<file path="config.mk">
export PLATFORM = asap7
export DESIGN_NAME = grf_scoreboard_flat
export DESIGN_NICKNAME = d
export VERILOG_FILES = /design/src/rtl/grf_scoreboard_pkg.sv /design/src/rtl/grf_scoreboard_if.sv /design/src/rtl/grf_sb_counter.sv /design/src/rtl/grf_scoreboard.sv /design/src/flat_wrapper.sv
export SDC_FILE = /design/constraint.sdc
export NUM_CORES = 2
export LEC_CHECK = 0
export ABC_AREA = 1
export BUFFER_PORTS_ARGS = -buffer_cell BUFx2_ASAP7_75t_R
export CAP_MARGIN = 10
export CORE_MARGIN = 1.2
export CORE_UTILIZATION = 32
export CORNER = WC
export CTS_BUF_LIST = BUFx4_ASAP7_75t_R BUFx8_ASAP7_75t_R
export CTS_CLUSTER_SIZE = 25
export DETAILED_ROUTE_END_ITERATION = 16
export PLACE_DENSITY_LB_ADDON = 0.05
export SYNTH_ARGS = -nofsm -noshare
export SYNTH_HDL_FRONTEND = slang
export SYNTH_SLANG_ARGS = --single-unit
</file>
<file path="constraint.sdc">
# times in ps, capacitances in fF
create_clock -name clk -period 970 [get_ports clk]
set_input_delay 48.5 -clock clk [delete_from_list [all_inputs] [get_ports clk]]
set_output_delay 48.5 -clock clk [all_outputs]
set_load 2 [all_outputs]
</file>
<file path="src/rtl/grf_scoreboard_pkg.sv">
// Shared constants and helpers for the decode-stage register file / scoreboard.
package grf_scoreboard_pkg;

  localparam int GRF_DATA_W   = 32;
  localparam int GRF_REG_NUM  = 32;
  localparam int GRF_RD_PORTS = 2;
  localparam int GRF_CNT_W    = 2;

  localparam string GRF_TRACE_FMT = "@%h: $%d <= %h";

  // Address width for a register count; a 2-entry file still needs one bit.
  function automatic int grf_aw(input int n);
    return (n <= 2) ? 1 : $clog2(n);
  endfunction

endpackage

</file>
<file path="src/rtl/grf_scoreboard_if.sv">
// Read, issue and writeback signals between the pipeline stages and the scoreboard.
interface grf_scoreboard_if
  import grf_scoreboard_pkg::*;
#(
  parameter int DATA_W   = GRF_DATA_W,
  parameter int REG_NUM  = GRF_REG_NUM,
  parameter int RD_PORTS = GRF_RD_PORTS
);
  localparam int AW = grf_aw(REG_NUM);

  logic [RD_PORTS*AW-1:0]     rd_addr;
  logic [RD_PORTS*DATA_W-1:0] rd_data;
  logic [RD_PORTS-1:0]        rd_busy;
  logic                       issue_valid;
  logic [AW-1:0]              issue_addr;
  logic                       issue_ready;
  logic                       wb_we;
  logic [AW-1:0]              wb_addr;
  logic [DATA_W-1:0]          wb_data;
  logic [31:0]                wb_pc;
  logic                       flush;

  modport master (
    output rd_addr, input rd_data, input rd_busy,
    output issue_valid, output issue_addr, input issue_ready,
    output wb_we, output wb_addr, output wb_data, output wb_pc,
    output flush
  );

  modport slave (
    input rd_addr, output rd_data, output rd_busy,
    input issue_valid, input issue_addr, output issue_ready,
    input wb_we, input wb_addr, input wb_data, input wb_pc,
    input flush
  );

endinterface

</file>
<file path="src/rtl/grf_sb_counter.sv">
// Saturating pending-write counter for one register; clr wins over inc/dec.
module grf_sb_counter #(
  parameter int CNT_W = 2
) (
  input  logic             clk,
  input  logic             reset,
  input  logic             inc,
  input  logic             dec,
  input  logic             clr,
  output logic [CNT_W-1:0] count,
  output logic             zero,
  output logic             max,
  output logic             underflow
);

  localparam logic [CNT_W-1:0] CNT_MAX = '1;

  assign zero      = (count == '0);
  assign max       = (count == CNT_MAX);
  // A retire with nothing outstanding is an error unless flush masks it.
  assign underflow = dec && !inc && zero && !clr;

  always_ff @(posedge clk or negedge reset) begin
    if (!reset) begin
      count <= '0;
    end else if (clr) begin
      count <= '0;
    end else if (inc && !dec && !max) begin
      count <= count + CNT_W'(1);
    end else if (dec && !inc && !zero) begin
      count <= count - CNT_W'(1);
    end
  end

endmodule

</file>
<file path="src/rtl/grf_scoreboard.sv">
// Register file with write-through bypass and per-register pending-write scoreboard.
// Optional build macro GRF_TRACE_EN adds a $display writeback trace.
module grf_scoreboard
  import grf_scoreboard_pkg::*;
#(
  parameter int DATA_W   = GRF_DATA_W,
  parameter int REG_NUM  = GRF_REG_NUM,
  parameter int RD_PORTS = GRF_RD_PORTS,
  parameter int CNT_W    = GRF_CNT_W,
  localparam int AW      = grf_aw(REG_NUM)
) (
  input  logic              clk,
  input  logic              reset,
  grf_scoreboard_if.slave   bus,
  output logic              err_underflow,
  output logic              w_grf_we,
  output logic [AW-1:0]     w_grf_addr,
  output logic [DATA_W-1:0] w_grf_wdata,
  output logic [31:0]       w_inst_addr
);

  logic [DATA_W-1:0]  regs [REG_NUM];
  logic [CNT_W-1:0]   cnt  [REG_NUM];
  logic [REG_NUM-1:0] cnt_zero;
  logic [REG_NUM-1:0] cnt_max;
  logic [REG_NUM-1:0] cnt_uf;

  assign w_grf_we    = bus.wb_we && (bus.wb_addr != '0);
  assign w_grf_addr  = bus.wb_addr;
  assign w_grf_wdata = bus.wb_data;
  assign w_inst_addr = bus.wb_pc;

  // Register 0 has no counter: it never becomes pending.
  assign cnt[0]      = '0;
  assign cnt_zero[0] = 1'b1;
  assign cnt_max[0]  = 1'b0;
  assign cnt_uf[0]   = 1'b0;

  assign bus.issue_ready = (bus.issue_addr == '0) || !cnt_max[bus.issue_addr] ||
                           (bus.wb_we && (bus.wb_addr == bus.issue_addr));

  for (genvar r = 1; r < REG_NUM; r++) begin : g_cnt
    logic inc_r;
    logic dec_r;

    assign inc_r = bus.issue_valid && bus.issue_ready && !bus.flush &&
                   (bus.issue_addr == AW'(r));
    assign dec_r = bus.wb_we && (bus.wb_addr == AW'(r));

    grf_sb_counter #(.CNT_W(CNT_W)) u_cnt (
      .clk       (clk),
      .reset     (reset),
      .inc       (inc_r),
      .dec       (dec_r),
      .clr       (bus.flush),
      .count     (cnt[r]),
      .zero      (cnt_zero[r]),
      .max       (cnt_max[r]),
      .underflow (cnt_uf[r])
    );
  end

  always_ff @(posedge clk or negedge reset) begin
    if (!reset) begin
      for (int i = 0; i < REG_NUM; i++) regs[i] <= '0;
    end else if (w_grf_we) begin
      regs[bus.wb_addr] <= bus.wb_data;
    end
  end

  always_ff @(posedge clk or negedge reset) begin
    if (!reset) begin
      err_underflow <= 1'b0;
    end else if (|cnt_uf) begin
      err_underflow <= 1'b1;
    end
  end

  for (genvar i = 0; i < RD_PORTS; i++) begin : g_rd
    logic [AW-1:0] addr;
    logic          hit;

    assign addr = bus.rd_addr[i*AW +: AW];
    assign hit  = w_grf_we && (bus.wb_addr == addr);
    assign bus.rd_data[i*DATA_W +: DATA_W] = hit ? bus.wb_data : regs[addr];
    // The last outstanding write landing this cycle is already visible via bypass.
    assign bus.rd_busy[i] = !cnt_zero[addr] && !(hit && (cnt[addr] == CNT_W'(1)));
  end

`ifdef GRF_TRACE_EN
  always @(posedge clk) begin
    if (reset && w_grf_we)
      $display("%s", $sformatf(GRF_TRACE_FMT, bus.wb_pc, bus.wb_addr, bus.wb_data));
    if (reset && !err_underflow && (|cnt_uf))
      $display("grf_scoreboard warning: writeback with no pending write at pc %h", bus.wb_pc);
  end
`else
  // Silent build: no simulation output.
`endif

endmodule

</file>
<file path="src/flat_wrapper.sv">
// flat-port wrapper written by rule: the top's interface ports become plain ports
module grf_scoreboard_flat import grf_scoreboard_pkg::*;
#(
  parameter int DATA_W   = GRF_DATA_W,
  parameter int REG_NUM  = GRF_REG_NUM,
  parameter int RD_PORTS = GRF_RD_PORTS,
  parameter int CNT_W    = GRF_CNT_W,
  localparam int AW      = grf_aw(REG_NUM)
)
  (clk, reset, err_underflow, w_grf_we, w_grf_addr, w_grf_wdata, w_inst_addr, bus_rd_addr, bus_rd_data, bus_rd_busy, bus_issue_valid, bus_issue_addr, bus_issue_ready, bus_wb_we, bus_wb_addr, bus_wb_data, bus_wb_pc, bus_flush);
  grf_scoreboard_if #(.DATA_W(DATA_W), .REG_NUM(REG_NUM), .RD_PORTS(RD_PORTS)) bus_i ();
  input  logic clk;
  input  logic reset;
  output logic err_underflow;
  output logic w_grf_we;
  output logic [AW-1:0] w_grf_addr;
  output logic [DATA_W-1:0] w_grf_wdata;
  output logic [31:0] w_inst_addr;
  input wire logic [$bits(bus_i.rd_addr)-1:0] bus_rd_addr;
  output wire logic [$bits(bus_i.rd_data)-1:0] bus_rd_data;
  output wire logic [$bits(bus_i.rd_busy)-1:0] bus_rd_busy;
  input wire logic [$bits(bus_i.issue_valid)-1:0] bus_issue_valid;
  input wire logic [$bits(bus_i.issue_addr)-1:0] bus_issue_addr;
  output wire logic [$bits(bus_i.issue_ready)-1:0] bus_issue_ready;
  input wire logic [$bits(bus_i.wb_we)-1:0] bus_wb_we;
  input wire logic [$bits(bus_i.wb_addr)-1:0] bus_wb_addr;
  input wire logic [$bits(bus_i.wb_data)-1:0] bus_wb_data;
  input wire logic [$bits(bus_i.wb_pc)-1:0] bus_wb_pc;
  input wire logic [$bits(bus_i.flush)-1:0] bus_flush;
  assign bus_i.rd_addr = bus_rd_addr;
  assign bus_rd_data = bus_i.rd_data;
  assign bus_rd_busy = bus_i.rd_busy;
  assign bus_i.issue_valid = bus_issue_valid;
  assign bus_i.issue_addr = bus_issue_addr;
  assign bus_issue_ready = bus_i.issue_ready;
  assign bus_i.wb_we = bus_wb_we;
  assign bus_i.wb_addr = bus_wb_addr;
  assign bus_i.wb_data = bus_wb_data;
  assign bus_i.wb_pc = bus_wb_pc;
  assign bus_i.flush = bus_flush;
  grf_scoreboard #(.DATA_W(DATA_W), .REG_NUM(REG_NUM), .RD_PORTS(RD_PORTS), .CNT_W(CNT_W)) u_core (.clk(clk), .reset(reset), .bus(bus_i), .err_underflow(err_underflow), .w_grf_we(w_grf_we), .w_grf_addr(w_grf_addr), .w_grf_wdata(w_grf_wdata), .w_inst_addr(w_inst_addr));
endmodule
</file>
==> reports/results.ini <==
[drt]
wl_per_cell_um = 4.37
dr.pass1.iters = 4
post_drt_via_cell_ratio = 9.17
postRouteAntennaNets = 0
wl_mm = 40.4
drc = 0
drt_iter0_drc = 2221
vias = 84800

[cells_and_area]
drive_gt1_share_pct = 21.4
antenna_cells = 0
area_growth_pct = 9.17
fin_nets = 8622

[power]
p_seq_share_pct = 41.6
switching_power_mw = 1.12
internal_power_mw = 2.34
switching_share_pct = 32.3
peakVddDrop_uv = 1030
p_leak_nw = 9440
fin_total_pwr_mw = 3.47
power_frac_clock_pct = 29.3
p_comb_share_pct = 29.2
powerDensity_mw_per_mm2 = 3200

[setup_path]
crit_fanout = 19
crit_chain = BUFx2 > NOR2x1 > NAND2x1 > AO21x1 > AND3x1 > AND2x2 > INVx3 > BUFx3 > AND2x2 > AO32x1 > BUFx2
endpoint_kind = output port
max_stage_delay_ps = 92
cp-start-kind = input pin
arrival_ps = 772
path_class = input pin to output port
critical_path_required_ps = 922
slowest_stage = BUFx3

[die]
start_util_pct = 32.2
die_width_um = 58.1
design.portCount = 227
dieArea_mm2 = 0.00338
coreArea_mm2 = 0.00308
rows = 205
die_y_um = 58.1

[place]
gp_congestion = 0.574
post-place-ws_ps = 199
portBuffers = 162
dp_hpwl_mm = 23.0

[synthesis]
async_flop_share_pct = 100
yosysMostFrequentCell = AO21x1
syn_area_um2 = 994
synth_top_flop_cell = DFFASRHQNx1
ys_types = 38
synthSimpleGateAreaFrac_pct = 14.5
synth_seq_cells = 1055
synth_top_area_share_pct = 40.2
synth_compound_area_share_pct = 36.0
synth_fa_ha_area_share_pct = 0
synth_area_per_cell_um2 = 0.131
post-synth-top-area-cell = DFFASRHQNx1
yosys-top-cells-count = AO21x1 (1759), DFFASRHQNx1 (1055), NOR2x1 (1025)
ys_top_cells_by_area = DFFASRHQNx1 (40%), AO21x1 (15%), NOR2x1 (9.0%)
syn-instance-count = 7609
synth_comb_area_leader = compound AO/OA/AOI/OAI gates
yosysSeqAreaShare_pct = 40.2
synth-warning-count = 1
synth-xor-area-share_pct = 0.242

[global_routing]
grt_max_degree = 80
grt_pass1_vias = 69700
overflow = 0
grtUsageTotal_pct = 13.8
grt_pass1_wl_mm = 53.9

[timing]
hold_viol_final = 0
fin_setup_tns_ps = 0
period_share_pct = 84.6
tightest_slew_ps = 304
max_freq_mhz = 1220
maxSlewViolCount = 0
setup_viol = 0
grt_setup_unrepaired = no
hold_ws_ps = 20.0
max-slew-margin-rel_pct = 5.06
setup_ws_ps = 149
fin_crit_ps = 821
skew_ps = 13.6

[clocking]
cts_tree = built
numCtsBuffers = 157
cts_sinks = 1055
clk_latency_ps = 178
clk_root_buffer_cell = BUFx8
clkTransAtPathRegs_ps = 20
cts_max_path_buffers = 4
cts_htree_levels = 4

[run]
max_cap_viol_count = 0

[outcome]
status = finished clean

[worst_hold_path]
hold_path.class = input pin to async pin

-- through the flow --
step | cell area (um^2) | util (%) | std cells
3_5_place_dp | 1030 | 33.5 | 8849
4_1_cts | 1080 | 35.2 | 9254
2_1_floorplan | 1040 | - | 8663
6_report | 1080 | 35.2 | 9254
3_3_place_gp | 1030 | 33.5 | 8849
5_1_grt | 1080 | 35.2 | 9254
-- cells by family (layout without fill, tap and decap cells) --
kind of cell,Yosys count,in the layout
AOI/OAI and AO/OA,3469,3469
xor gates and xnor gates,15,15
buffers and inverters,1452,1426
DFF,1055,1055
other,1,1055
and+or+nand+nor,1617,1617
-- path summary, 6_finish.rpt --
check,cells past startpoint,startpoint,slack (ps),endpoint
worst max register to register,14,u_core.g_cnt[27].u_cnt.count[0],283,u_core.err_underflow
max in group asynchronous,9,reset,561,u_core.regs[845]
worst max-delay path,11,bus_wb_addr[1],149,bus_rd_data[22]
min in group clk,4,bus_wb_data[5],23,u_core.regs[549]
worst min register to register,1,u_core.err_underflow,95,u_core.err_underflow
worst min-delay path,6,reset,20,u_core.regs[487]
-- critical path: cells and delay by family --
family          cells  cell delay [ps]
simple gates        5              283
compound gates      2               92
buf+inv             4              277
-- sequential cells by signal, summed over array words and instances, names as in the netlist --
register and flops:
u_core.g_cnt.u_cnt.count 62, u_core.err_underflow 1, u_core.regs 992
-- placed cells by master, fill, tap and decap left out, types with 3 or more instances in the layout --
cell type | synthesis | routed
BUFx4 | 0 | 50
NAND3x1 | 3 | 3
AO22x1 | 29 | 29
INVx4 | 0 | 13
AO32x1 | 50 | 50
AND2x2 | 52 | 52
OAI21x1 | 85 | 85
DFFASRHQNx1 | 1055 | 1055
BUFx3 | 8 | 48
INVx3 | 1 | 6
AO21x2 | 7 | 7
AO221x1 | 225 | 225
BUFx8 | 0 | 199
OA21x2 | 705 | 705
NOR2x2 | 5 | 5
INVx2 | 5 | 18
AOI221x1 | 31 | 31
AND3x1 | 232 | 232
XNOR2x2 | 15 | 15
AND3x2 | 3 | 3
AND4x1 | 3 | 3
OA221x2 | 6 | 6
TIEHIx1 | 1 | 1055
OA211x2 | 209 | 209
INVx1 | 607 | 592
NOR2x1 | 1025 | 1025
BUFx5 | 0 | 72
AOI21x1 | 252 | 252
AO21x1 | 1759 | 1759
AOI22x1 | 26 | 26
OR3x1 | 164 | 164
AOI211x1 | 33 | 33
OAI22x1 | 42 | 42
BUFx2 | 817 | 377
OA22x2 | 10 | 10
BUFx6f | 9 | 44
NOR3x1 | 31 | 31
NAND2x1 | 97 | 97
-- cell type report --
type / count / area [um^2]
repair buffers: 547 / 47.5
well taps: 617 / 18.0
inverters: 616 / 28.2
multi-input cells: 5101 / 504
clock buffers: 243 / 38.9
clock inverters: 20 / 1.66
flip-flops and latches: 1055 / 400
fillers: 15400 / 2000
tie cells: 1055 / 46.1
-- repair_timing --
item	CTS	global route
hold buffers	142	0
setup buffers	0	0
endpoints found under the hold margin	1222	0
-- power groups by stage --
stage                     Sequential (mW)  Combinational, mW  Clock (mW)
after floorplan                      1.43              0.838           0
after global placement               1.46              0.983           0
after detailed placement             1.46              0.988           0
after CTS                            1.44               1.00        1.03
after global routing                 1.46               1.06        1.07
final                                1.44               1.01        1.02
-- per-layer routing --
layer  share of wire [%]  track usage [%]  wire, um
M4                    10             3.47      4040
M7                 0.045           0.0572        18
M2                    41             34.1     16400
M6                 0.027          0.00733        11
M5                   2.5             2.37      1000
M3                    47             27.4     19000
No activity file was read; power rests on OpenSTA's default activity.
